===== config.mk =====
export PLATFORM = ihp-sg13g2
export DESIGN_NAME = shift_sram_port
export DESIGN_NICKNAME = d
export VERILOG_FILES = /design/src/rtl/shift_sram_pkg.sv /design/src/rtl/shift_sram_port_rd_pipe.sv /design/src/rtl/shift_sram_port.sv
export SDC_FILE = /design/constraint.sdc
export NUM_CORES = 1
export LEC_CHECK = 0
export BUFFER_PORTS_ARGS = -buffer_cell sg13g2_buf_2
export CAP_MARGIN = 20
export CORE_ASPECT_RATIO = 1.25
export CORE_MARGIN = 20
export CORE_UTILIZATION = 48
export DETAILED_ROUTE_END_ITERATION = 16
export GPL_TIMING_DRIVEN = 0
export PLACE_DENSITY = 0.83
export RECOVER_POWER = 25
export SLEW_MARGIN = 10
export SYNTH_ARGS = -nofsm -noshare
export SYNTH_HDL_FRONTEND = slang
export SYNTH_SLANG_ARGS = --single-unit

===== constraint.sdc =====
create_clock -name clk -period 1.35 [get_ports clk]
set_clock_uncertainty 0.1 [all_clocks]
set_input_delay 0 -clock clk [delete_from_list [all_inputs] [get_ports clk]]
set_output_delay 0 -clock clk [all_outputs]
set_load 0.01 [all_outputs]

===== src/rtl/shift_sram_pkg.sv =====
// Shared types and helpers for the shift engine SRAM responder port.
package shift_sram_pkg;

    // One-hot responder states.
    typedef enum logic [2:0] {
        IDLE   = 3'b001,
        DRAIN  = 3'b010,
        PAUSED = 3'b100
    } state_e;

    // Ceiling log2, minimum 0; sizes counters that must hold the value (n-1).
    function automatic int LOG2(input int value);
        int res;
        res = 0;
        for (int i = 0; i < 31; i++) begin
            if ((1 << i) < value) begin
                res = i + 1;
            end
        end
        return res;
    endfunction

    // Credit counter width for the default outstanding-read limit.
    localparam int MAX_OUTSTANDING_DEF = 4;
    localparam int CREDIT_W_DEF        = LOG2(MAX_OUTSTANDING_DEF + 1);

endpackage


===== src/rtl/shift_sram_port_rd_pipe.sv =====
// Read return pipe: tracks issued reads through the SRAM latency and
// registers the returning word one stage after the SRAM presents it.
module sram_rd_pipe #(
    parameter int RD_LATENCY = 3,
    parameter int DATA_W     = 72
) (
    input  logic              clk,
    input  logic              reset,
    input  logic              issue,
    input  logic [DATA_W-1:0] sram_rd_data,
    output logic              ret_next,
    output logic              busy,
    output logic              rd_shi_vld,
    output logic [DATA_W-1:0] rd_shi_data
);

    // Bit k set means a read issued k+1 cycles ago; the top bit is the strobe.
    logic [RD_LATENCY:0] vld_sr;

    // Shift issue strobes toward the output; reset discards reads in flight.
    always_ff @(posedge clk or negedge reset) begin
        if (!reset) begin
            vld_sr <= '0;
        end else begin
            vld_sr <= {vld_sr[RD_LATENCY-1:0], issue};
        end
    end

    // Capture SRAM data in the cycle it is valid for a tracked read.
    always_ff @(posedge clk or negedge reset) begin
        if (!reset) begin
            rd_shi_data <= '0;
        end else if (vld_sr[RD_LATENCY-1]) begin
            rd_shi_data <= sram_rd_data;
        end
    end

    assign rd_shi_vld = vld_sr[RD_LATENCY];
    assign ret_next   = vld_sr[RD_LATENCY-1];
    assign busy       = |vld_sr[RD_LATENCY-1:0];

endmodule


===== src/rtl/shift_sram_port.sv =====
// Responder end of the shift engine SRAM request protocol.
//
// Handshake: the client may pulse wr_shi_req / rd_shi_req (address and data
// valid in the same cycle) while enable is high. A request is taken only in
// IDLE with arb_grant high (and, for reads, a free credit); the matching ack
// pulses for exactly one cycle on the next clock together with the SRAM
// strobe. Anything not taken is dropped without ack and must be re-pulsed.
// A write and a read in the same cycle: the write is taken, the read dropped.
// Each acked read yields exactly one rd_shi_vld pulse, in issue order.
module shift_sram_port import shift_sram_pkg::*; #(
    parameter int SRAM_ADDR_WIDTH = 19,
    parameter int SRAM_DATA_WIDTH = 72,
    parameter int RD_LATENCY      = 3,
    parameter int MAX_OUTSTANDING = 4
) (
    input  logic                       clk,
    input  logic                       reset,
    input  logic                       arb_grant,
    output logic                       enable,
    input  logic                       wr_shi_req,
    input  logic [SRAM_ADDR_WIDTH-1:0] wr_shi_addr,
    input  logic [SRAM_DATA_WIDTH-1:0] wr_shi_data,
    output logic                       wr_shi_ack,
    input  logic                       rd_shi_req,
    input  logic [SRAM_ADDR_WIDTH-1:0] rd_shi_addr,
    output logic                       rd_shi_ack,
    output logic [SRAM_DATA_WIDTH-1:0] rd_shi_data,
    output logic                       rd_shi_vld,
    output logic [SRAM_ADDR_WIDTH-1:0] sram_addr,
    output logic                       sram_we,
    output logic [SRAM_DATA_WIDTH-1:0] sram_wr_data,
    output logic                       sram_rd_en,
    input  logic [SRAM_DATA_WIDTH-1:0] sram_rd_data,
    output logic [2:0]                 dbg_state
);

    localparam int                CRED_W   = LOG2(MAX_OUTSTANDING + 1);
    localparam logic [CRED_W-1:0] MAX_CRED = CRED_W'(MAX_OUTSTANDING);
    localparam logic [CRED_W-1:0] ONE_CRED = CRED_W'(1);

    state_e            state;
    state_e            state_nxt;
    logic [CRED_W-1:0] credits;
    logic [CRED_W-1:0] credits_nxt;
    logic              can_acc;
    logic              acc_wr;
    logic              acc_rd;
    logic              enable_nxt;
    logic              ret_next;
    logic              pipe_busy;

    // Next-state: leave IDLE on grant loss, wait out reads in DRAIN.
    always_comb begin
        state_nxt = state;
        case (state)
            IDLE: begin
                if (!arb_grant) begin
                    state_nxt = DRAIN;
                end
            end
            DRAIN: begin
                if (credits == '0 && !pipe_busy) begin
                    state_nxt = arb_grant ? IDLE : PAUSED;
                end
            end
            PAUSED: begin
                if (arb_grant) begin
                    state_nxt = IDLE;
                end
            end
            default: state_nxt = IDLE;
        endcase
    end

    // Acceptance, credit update and the registered enable decision.
    always_comb begin
        can_acc     = (state == IDLE) && arb_grant;
        acc_wr      = can_acc && wr_shi_req;
        acc_rd      = can_acc && rd_shi_req && !wr_shi_req && (credits < MAX_CRED);
        credits_nxt = credits;
        if (acc_rd && !ret_next) begin
            credits_nxt = credits + ONE_CRED;
        end else if (!acc_rd && ret_next) begin
            credits_nxt = credits - ONE_CRED;
        end
        enable_nxt = (state_nxt == IDLE) && (credits_nxt < MAX_CRED);
    end

    // State, credits, acks and SRAM command registers.
    always_ff @(posedge clk or negedge reset) begin
        if (!reset) begin
            state        <= IDLE;
            credits      <= '0;
            enable       <= 1'b0;
            wr_shi_ack   <= 1'b0;
            rd_shi_ack   <= 1'b0;
            sram_we      <= 1'b0;
            sram_rd_en   <= 1'b0;
            sram_addr    <= '0;
            sram_wr_data <= '0;
        end else begin
            state      <= state_nxt;
            credits    <= credits_nxt;
            enable     <= enable_nxt;
            wr_shi_ack <= acc_wr;
            sram_we    <= acc_wr;
            rd_shi_ack <= acc_rd;
            sram_rd_en <= acc_rd;
            if (acc_wr) begin
                sram_addr    <= wr_shi_addr;
                sram_wr_data <= wr_shi_data;
            end else if (acc_rd) begin
                sram_addr <= rd_shi_addr;
            end
        end
    end

    sram_rd_pipe #(
        .RD_LATENCY (RD_LATENCY),
        .DATA_W     (SRAM_DATA_WIDTH)
    ) u_rd_pipe (
        .clk          (clk),
        .reset        (reset),
        .issue        (sram_rd_en),
        .sram_rd_data (sram_rd_data),
        .ret_next     (ret_next),
        .busy         (pipe_busy),
        .rd_shi_vld   (rd_shi_vld),
        .rd_shi_data  (rd_shi_data)
    );

    assign dbg_state = state;

    // A return can only arrive against a read that still holds a credit.
    credit_underflow_a: assert property (@(posedge clk) disable iff (!reset)
        ret_next |-> (credits != '0))
        else $stop;

endmodule


==> results of run 1 <==
[layout make-up]
| class | instances | area [um2] | area share, % |
|---|---|---|---|
| flip-flops and latches | 176 | 8630 | 39.8 |
| repair buffers | 621 | 7210 | 33.3 |
| multi-input cells | 217 | 3700 | 17.1 |
| clock buffers | 49 | 1500 | 6.94 |
| plain buffers | 22 | 519 | 2.39 |
| clock inverters | 16 | 87.1 | 0.402 |
| inverters | 6 | 32.7 | 0.151 |
[metrics by stage]
step | power, mW | util [%] | hold slack (ns) | cells | worst slack, ns
finish | 20.6 | 83.4 | 0.0446 | 1107 | -0.0294
global placement | 14.1 | 62.1 | 0.0777 | 782 | -0.988
detailed placement | 14.3 | 63.6 | 0.0815 | 834 | -1.03
CTS | 20.1 | 82.8 | -0.171 | 1093 | -0.0689
floorplan | 12.0 | - | -0.0160 | 424 | 0.103
global route | 21.2 | 83.4 | 0.0454 | 1107 | -0.0555
[power by group]
| group | internal (mW) | switching [mW] |
|---|---|---|
| registers | 9.55 | 0.801 |
| clock network | 3.55 | 1.84 |
| logic | 2.82 | 2.07 |
[logic make-up (layout without fill, tap and decap cells)]
logic type                count (synthesis)  after routing  share of synthesized area [%]
AOI/OAI and AO/OA                         6              6                          0.463
xor gates and xnor gates                  3              3                          0.337
buffers and inverters                    31            714                           4.78
DFF                                     176            176                           66.8
muxes                                   183            183                           25.7
and+or+nand+nor                          25             25                           1.94
[registers in the layout, indices dropped and copies added, names as in the netlist]
name	cells
sram_addr	19
sram_rd_en	1
sram_wr_data	72
enable	1
u_rd_pipe.vld_sr	4
sram_we	1
u_rd_pipe.rd_shi_data	72
credits	3
dbg_state	3
[final timing paths]
path / slack [ns] / to
setup reg to reg: -0.03 / sram_addr[17]
hold reg to reg: 0.11 / u_rd_pipe.vld_sr[2]
setup / recovery: -0.03 / sram_addr[17]
max in group asynchronous: 0.16 / u_rd_pipe.rd_shi_data[38]
hold / removal: 0.04 / u_rd_pipe.rd_shi_data[42]
min in group clk: 0.09 / u_rd_pipe.rd_shi_data[55]
[worst register-to-register path, stage by stage, from the launching register on]
cell	delay, ns
dfrbpq_2	0.20
nand2b_1	0.13
buf_1	0.13
nor3_2	0.11
buf_2	0.12
buf_8	0.09
buf_8	0.07
buf_4	0.12
mux2_1	0.18
[layout by cell type, fill, tap and decap left out, drive strengths merged]
cell and count:
and4 1, o21ai 2, a21oi 2, a22oi 1
buf 506, xnor2 3, inv 22, mux2 183
nor2 3, nand4 1, dlygate4sd3 186, nor3 1
or3 2, or2 1, dfrbpq 176, nand2 3
a21o 1, nor4 4, nand2b 6, and2 3
[what timing repair did]
item,in CTS,in global routing
hold buffers,183,4
endpoints found under the hold margin,171,4
setup endpoints to repair,146,142
gates resized for setup,49,16
setup buffers,12,14
pin swaps,2,5
[metal layers]
metal	part of all wire (%)	track usage, %	vias up
Metal1	-	-	3006
Metal2	57	37.3	3459
Metal3	38	18.1	291
Metal4	5.1	0.968	4
Metal5	0.020	0	-
==> reports/results.txt, run 1 <==
Max Fclk: 725 MHz
share of cells above drive strength 1: 41.2%
tap cells: 0
via count: 6760
Global Route Usage Sum: 13.6%
initial antenna violation count: 0
crit-path max cell delay: 0.20 ns
Die H: 223 um
vias in the first global route: 6870
filler cell count: 672
Core ar.: 0.0260 mm2
Tcrit/Tclk final: 102%
most instantiated cells after synthesis: mux2_1 (182), dfrbpq_1 (176), buf_1 (10), buf_16 (9)
endpoint class of the critical path: register
Antenna Cells: 0
Worst EP arrival: 1.52 ns
Mean Syn Cell Area: 30.5 um2
TritonCTS Buffers: 49
slowest stage cell, crit path: dfrbpq_2
critical path launch point type: register
Metal2 wire length: 25.8 mm
synth unique cells: 25
Lkg Pwr: 561 nW
Most used DFF post-synth: dfrbpq_1
most numerous cell in the Yosys netlist: mux2_1
sequential cell area fraction in the yosys report: 66.8%
critical path required time: 1.49 ns
VDD IR max: 0.0112 V
largest area contributor in the netlist: dfrbpq_1
minimum clock period: 1.38 ns
reg2reg start: dbg_state[1]
CTS Sinks: 176
Post-DRT Antenna Nets: 0
endpoints failing setup: 9
Post-Synthesis Cells: 424
number of detailed-route iterations in the first pass: 4
status: complete, but fails checks
placed inst area: 0.0165 mm2
setup ws final: -0.0294 ns
Wirelength per Cell: 40.9 um
CP Class: reg -> reg
syn_nets: 611
Crit path depth: 8
worst setup path startpoint: dbg_state[1]
setup TNS: -0.148 ns
total of max-cap violations: 0
Max Slew Vio Count: 0
Die Width: 187 um
die footprint: 0.0417 mm2
first-pass GRT wire length: 61.9 mm
max-fanout violation count: 1
synth top area cells: dfrbpq_1 (67%), mux2_1 (26%), buf_16 (3.2%)
post-route cell area: 0.0217 mm2
row cnt: 47
root buffer cell: buf_8
PwrDens: 952 mW/mm2
final WL: 45.3 mm
area share of the largest cell type after synthesis: 66.8%
Worst slew margin: 86.9%
Yosys warning total: 1
I/O Pins: 359
RD Place Congestion: 0.627
Post-route DRC: 0
largest net degree at the start of global routing: 17
crit path max fanout: 8
reg2reg path depth: 8
via density per instance: 6.11
Metal3 wire len: 17.2 mm
worst-margin pin slew: 0.328 ns
starting density of the core: 49.7%
synthesized flop and latch total: 176
clock tree buffer depth: 3
input/output buffers: 358
Critical path buffers and inverters: 5
area grow syn2layout: 67.9%
# H-tree levels: 5
WL Metal4: 2.30 mm
cell breakdown of the critical path: nand2b_1 > buf_1 > nor3_2 > buf_2 > buf_8 > buf_8 > buf_4 > mux2_1
Top delay family on crit path: buffers and inverters
initial drt markers: 344
nets@finish: 1280
clock transition at the registers of the reported paths: 0.03 ns
TritonCTS clock tree: done
min-delay worst type: in -> async
failing checks: max-fanout violations, negative setup slack
Crit path top cell by count: buf_8
Synth Cell Area: 0.0129 mm2
Hold Vio Cnt, Final: 0
gr ovfl total: 0
Worst-Skew Late Latency: 0.37 ns
DPL Wire Length: 26.2 mm
(Power assumes the default switching activity.)
==> run 2, diff against run 1 <==
CORE_ASPECT_RATIO = 2   (was 1.25)
==> reports/results.txt, run 2 (synthesis gave the netlist of run 1 again) <==
Die H: 272 um (was 223 um)
worst setup path startpoint: dbg_state[2] (was dbg_state[1])
Comb pwr share: 23.3% (was 23.7%)
slowest stage cell, crit path: dfrbpq_2 (unchanged)
sw frac: 22.6% (was 22.8%)
P_int: 15.9 mW (about the same)
Flop pwr share: 50.4% (was 50.2%)
initial drt markers: 408 (was 344)
Post-route DRC: 0 (unchanged)
hold path startpoint: wr_shi_data[40]
clock power share: 26.3% (was 26.1%)
Antenna Cells: 0 (unchanged)
clock transition at the registers of the reported paths: 0.03 ns (about the same)
TritonCTS clock tree: done (unchanged)
nets@finish: 1282 (was 1280)
tap cells: 0 (unchanged)
Worst-Skew Late Latency: 0.37 ns (about the same)
Global Route Usage Sum: 13.9% (was 13.6%)
Worst slew margin: 88.8% (was 86.9%)
largest net degree at the start of global routing: 17 (unchanged)
critical path required time: 1.50 ns (was 1.49 ns)
Post-DRT Antenna Nets: 0 (unchanged)
clock tree buffer depth: 3 (unchanged)
setup TNS: -0.108 ns (was -0.148 ns)
Max Fclk: 711 MHz (was 725 MHz)
registers with the most flip-flops: sram_wr_data: 72 flops, u_rd_pipe.rd_shi_data: 72 flops, sram_addr: 19 flops (unchanged)
endpoint class of the critical path: register (unchanged)
I/O Pins: 359 (unchanged)
crit path max fanout: 2 (was 8)
endpoints failing setup: 2 (was 9)
status: complete, but fails checks (unchanged)
Crit path top cell by count: buf_1 (was buf_8)
first-pass GRT wire length: 62.4 mm (was 61.9 mm)
Top delay family on crit path: buffers and inverters (unchanged)
Die Width: 156 um (was 187 um)
Lkg Pwr: 567 nW (was 561 nW)
vias in the first global route: 6885 (was 6870)
most frequent cells in the layout: buf_2 (317), dlygate4sd3_1 (186), mux2_1 (182), dfrbpq_1 (172), buf_1 (112) (was buf_2 (367), dlygate4sd3_1 (186), mux2_1 (182), dfrbpq_1 (172), buf_1 (60))
Max Slew Vio Count: 0 (unchanged)
Hold Vio Cnt, Final: 0 (unchanged)
row cnt: 60 (was 47)
worst-case hold slack: 0.0929 ns (was 0.0446 ns)
Core ar.: 0.0262 mm2 (was 0.0260 mm2)
final WL: 45.1 mm (was 45.3 mm)
via count: 6639 (was 6760)
worst-margin pin slew: 0.282 ns (was 0.328 ns)
reg2reg start: dbg_state[2] (was dbg_state[1])
switching power: 4.64 mW (was 4.72 mW)
Core Util, Final: 82.8% (was 83.4%)
setup ws final: -0.0561 ns (was -0.0294 ns)
input/output buffers: 358 (unchanged)
via density per instance: 5.99 (was 6.11)
max-fanout violation count: 1 (unchanged)
cell breakdown of the critical path: or2_2 > buf_1 > nor3_1 > buf_2 > buf_1 > buf_1 > buf_1 > buf_2 > mux2_1 (was nand2b_1 > buf_1 > nor3_2 > buf_2 > buf_8 > buf_8 > buf_4 > mux2_1)
total of max-cap violations: 0 (unchanged)
most common cell after layout, fill and taps aside: buf_2 (unchanged)
number of detailed-route iterations in the first pass: 5 (was 4)
RD Place Congestion: 0.647 (was 0.627)
share of cells above drive strength 1: 36.5% (was 41.2%)
critical path launch point type: register (unchanged)
Tcrit/Tclk final: 104% (was 102%)
Worst EP arrival: 1.55 ns (was 1.52 ns)
minimum clock period: 1.41 ns (was 1.38 ns)
starting density of the core: 49.2% (was 49.7%)
PwrDens: 945 mW/mm2 (was 952 mW/mm2)
failing checks: max-fanout violations, negative setup slack (unchanged)
area grow syn2layout: 68.2% (was 67.9%)
VDD IR max: 0.0147 V (was 0.0112 V)
Critical path buffers and inverters: 6 (was 5)
initial antenna violation count: 0 (unchanged)
WL Metal4: 2.04 mm (was 2.30 mm)
DPL Wire Length: 26.8 mm (was 26.2 mm)
Metal2 wire length: 23.7 mm (was 25.8 mm)
TritonCTS Buffers: 49 (unchanged)
# H-tree levels: 5 (unchanged)
CP Class: reg -> reg (unchanged)
Wirelength per Cell: 40.7 um (was 40.9 um)
root buffer cell: buf_8 (unchanged)
min-delay worst type: in -> reg (was in -> async)
Metal3 wire len: 19.4 mm (was 17.2 mm)
crit-path max cell delay: 0.19 ns (was 0.20 ns)
CTS Sinks: 176 (unchanged)
gr ovfl total: 0 (unchanged)
die footprint: 0.0424 mm2 (was 0.0417 mm2)
run 2: changes by cell type in the layout (fill, tap and decap cells not counted):
cell    change
buf_16      +4
nor3_2      -1
buf_1      +52
buf_4       -4
buf_2      -50
nor3_1      +1
run 2: layout make-up:
cell class / count / area (um2)
repair buffers: 623 / 7280
inverters: 6 / 32.7
flip-flops and latches: 176 / 8630
clock buffers: 49 / 1500
fillers: 722 / 4510
multi-input cells: 217 / 3690
plain buffers: 22 / 501
clock inverters: 16 / 87.1
run 2: timing repair:
action | in CTS | in global routing
endpoints found under the setup margin | 130 | 109
hold buffers | 184 | 3
setup buffers | 17 | 12
pin swaps | 2 | 4
hold endpoints to repair | 171 | 4
resized for setup | 57 | 14
run 2: stage by stage:
step | total power [mW] | instance area (um2) | setup WS (ns) | std cells
CTS | 20.2 | 21700 | -0.0362 | 1098
floorplan | 12.0 | 12900 | 0.103 | 424
global placement | 14.1 | 16200 | -0.973 | 782
detailed placement | 14.3 | 16500 | -1.12 | 833
global route | 21.1 | 21700 | -0.152 | 1109
finish | 20.5 | 21700 | -0.0561 | 1109
run 2: metal layers:
layer,track usage [%],vias up,share of wire (%)
Metal2,36.4,3336,52
Metal4,1.01,2,4.5
Metal5,0,-,0.0044
Metal1,-,3024,-
Metal3,20.1,277,43
run 2: path summary, 6_finish.rpt:
path                       slack (ns)  cells past startpoint                        end
hold reg to reg                  0.11                      0        u_rd_pipe.vld_sr[3]
hold / removal                   0.09                      3           sram_wr_data[40]
max in group asynchronous        0.23                      6  u_rd_pipe.rd_shi_data[29]
min in group asynchronous        0.11                      3           sram_wr_data[51]
setup reg to reg                -0.06                      9              sram_addr[18]
setup / recovery                -0.06                      9              sram_addr[18]
run 2: power groups by stage:
stage	Combinational, mW	Sequential [mW]	Clock [mW]
floorplan	1.57	10.5	0
global route	5.03	10.5	5.63
CTS	4.70	10.2	5.31
global placement	3.86	10.2	0
finish	4.78	10.4	5.39
detailed placement	4.05	10.3	0
run 2: tightest hold or removal path, stage by stage:
cell	delay, ns
dlygate4sd3_1	0.35
buf_2	0.07
mux2_1	0.08
==> run 3, diff against run 2 <==
CORE_UTILIZATION = 52   (was 48)
PLACE_DENSITY = 0.89   (was 0.83)
clock period = 1.8 ns   (was 1.35 ns; I/O delays follow)
==> reports/results.txt, run 3 (synthesis gave the netlist of run 1 again) <==
status: complete, but fails checks (unchanged)
failing checks: max-fanout violations (was max-fanout violations, negative setup slack)
largest net degree at the start of global routing: 17 (unchanged)
# H-tree levels: 5 (unchanged)
share of cells above drive strength 1: 37.6% (was 36.5%)
Hold Vio Cnt, Final: 0 (unchanged)
placed inst area: 0.0165 mm2 (about the same)
setup TNS: 0 ns (was -0.108 ns)
critical path required time: 1.95 ns (was 1.50 ns)
Worst-Skew Late Latency: 0.37 ns (about the same)
worst-margin pin slew: 0.306 ns (was 0.282 ns)
DPL Wire Length: 27.4 mm (was 26.8 mm)
Metal3 wire len: 19.0 mm (was 19.4 mm)
placed cells: 831 (was 833)
most common cell after layout, fill and taps aside: buf_2 (unchanged)
nets@finish: 1255 (was 1282)
endpoint class of the critical path: register (unchanged)
Wirelength per Cell: 43.8 um (was 40.7 um)
total of max-cap violations: 0 (unchanged)
crit path max fanout: 8 (was 2)
Die H: 263 um (was 272 um)
max-fanout violation count: 1 (unchanged)
via density per instance: 6.40 (was 5.99)
registers with the most flip-flops: sram_wr_data: 72 flops, u_rd_pipe.rd_shi_data: 72 flops, sram_addr: 19 flops (unchanged)
Antenna Cells: 0 (unchanged)
gr ovfl total: 0 (unchanged)
min-delay worst type: in -> async (was in -> reg)
TritonCTS clock tree: done (unchanged)
starting density of the core: 53.1% (was 49.2%)
initial antenna violation count: 0 (unchanged)
post-route cell area: 0.0212 mm2 (was 0.0217 mm2)
CTS Sinks: 176 (unchanged)
unrepaired setup endpoints after global routing: true
Lkg Pwr: 473 nW (was 567 nW)
Worst slew margin: 87.8% (was 88.8%)
row cnt: 58 (was 60)
worst-case hold slack: 0.0703 ns (was 0.0929 ns)
final WL: 47.4 mm (was 45.1 mm)
root buffer cell: buf_8 (unchanged)
endpoints failing setup: 0 (was 2)
Post-route DRC: 0 (unchanged)
Tcrit/Tclk final: 99.2% (was 104%)
die footprint: 0.0398 mm2 (was 0.0424 mm2)
CP Class: reg -> reg (unchanged)
vias in the first global route: 6822 (was 6885)
initial drt markers: 609 (was 408)
critical path launch point type: register (unchanged)
Worst EP arrival: 1.93 ns (was 1.55 ns)
tap cells: 0 (unchanged)
most frequent cells in the layout: buf_2 (337), dlygate4sd3_1 (186), mux2_1 (182), dfrbpq_1 (175), buf_1 (78) (was buf_2 (317), dlygate4sd3_1 (186), mux2_1 (182), dfrbpq_1 (172), buf_1 (112))
Core ar.: 0.0243 mm2 (was 0.0262 mm2)
Die Width: 151 um (was 156 um)
VDD IR max: 0.00886 V (was 0.0147 V)
TritonCTS Buffers: 49 (unchanged)
final non-filler cell total: 1082 (was 1109)
RD Place Congestion: 0.650 (was 0.647)
setup bufs post-CTS: 0 (was 17)
Max Fclk: 560 MHz (was 711 MHz)
PwrDens: 728 mW/mm2 (was 945 mW/mm2)
via count: 6930 (was 6639)
clock tree buffer depth: 3 (unchanged)
first-pass GRT wire length: 64.0 mm (was 62.4 mm)
number of detailed-route iterations in the first pass: 4 (was 5)
I/O Pins: 359 (unchanged)
area grow syn2layout: 63.8% (was 68.2%)
Global Route Usage Sum: 15.2% (was 13.9%)
reg2reg path depth: 9 (unchanged)
Metal2 wire length: 24.9 mm (was 23.7 mm)
Max Slew Vio Count: 0 (unchanged)
minimum clock period: 1.79 ns (was 1.41 ns)
clock transition at the registers of the reported paths: 0.03 ns (about the same)
Post-DRT Antenna Nets: 0 (unchanged)
input/output buffers: 358 (unchanged)
WL Metal4: 3.51 mm (was 2.04 mm)
[run 3: cell count changes in the layout (fill, tap and decap cells not counted)]
cell and delta:
buf_8 -2, buf_4 -2, dfrbpq_2 -3, buf_1 -34, nand2b_1 +1, dfrbpq_1 +3
nor4_2 -1, buf_16 -9, nand2b_2 -1, nor4_1 +1, buf_2 +20
[run 3: what timing repair did]
action	4_1_cts	5_1_grt
endpoints found under the setup margin	71	70
endpoints found under the hold margin	171	7
hold buffers	180	7
resized for setup	11	7
[run 3: final cells by class]
| type | instances | area [um2] |
|---|---|---|
| multi-input combinational | 217 | 3680 |
| timing repair buffer | 593 | 6650 |
| fill | 579 | 3160 |
| buffer | 25 | 582 |
| clock inverter | 16 | 87.1 |
| inverter | 6 | 32.7 |
| clock buffer | 49 | 1500 |
| sequential | 176 | 8620 |
[run 3: critical path, cell delays in order (launching register included)]
cell and delay (ns):
dfrbpq_1 0.20, buf_8 0.09, or2_2 0.15, or3_1 0.18, buf_4 0.10, buf_8 0.08, buf_4 0.10, mux2_1 0.14
dlygate4sd3_1 0.40, mux2_1 0.12
[run 3: through the flow]
step | total power [mW] | setup slack (ns) | utilization, %
floorplan | 9.03 | 0.553 | -
global placement | 10.6 | -0.522 | 66.5
detailed placement | 10.7 | -0.657 | 68.0
CTS | 15.0 | 0.0117 | 86.7
global route | 15.8 | -0.0356 | 87.0
finish | 15.4 | 0.0144 | 87.0
[run 3: routing by layer]
| layer | up-vias | global-route usage (%) | part of all wire [%] |
|---|---|---|---|
| Metal5 | - | 0 | 0.070 |
| Metal4 | 5 | 1.26 | 7.4 |
| Metal3 | 464 | 21.0 | 40 |
| Metal2 | 3512 | 41.4 | 52 |
| Metal1 | 2949 | - | - |
[run 3: power by group]
group / switching [mW] / internal [mW]
registers: 0.641 / 7.16
clock network: 1.44 / 2.67
logic: 1.53 / 1.97
[run 3: path summary, 6_finish.rpt]
path                                startpoint  slack, ns                   endpoint
max in group asynchronous                reset       0.72  u_rd_pipe.rd_shi_data[24]
max reg2reg                       dbg_state[2]       0.01              sram_addr[17]
min                                      reset       0.07           sram_wr_data[49]
max                               dbg_state[2]       0.01              sram_addr[17]
min reg2reg                u_rd_pipe.vld_sr[1]       0.11        u_rd_pipe.vld_sr[2]
min in group clk              sram_rd_data[18]       0.09  u_rd_pipe.rd_shi_data[18]
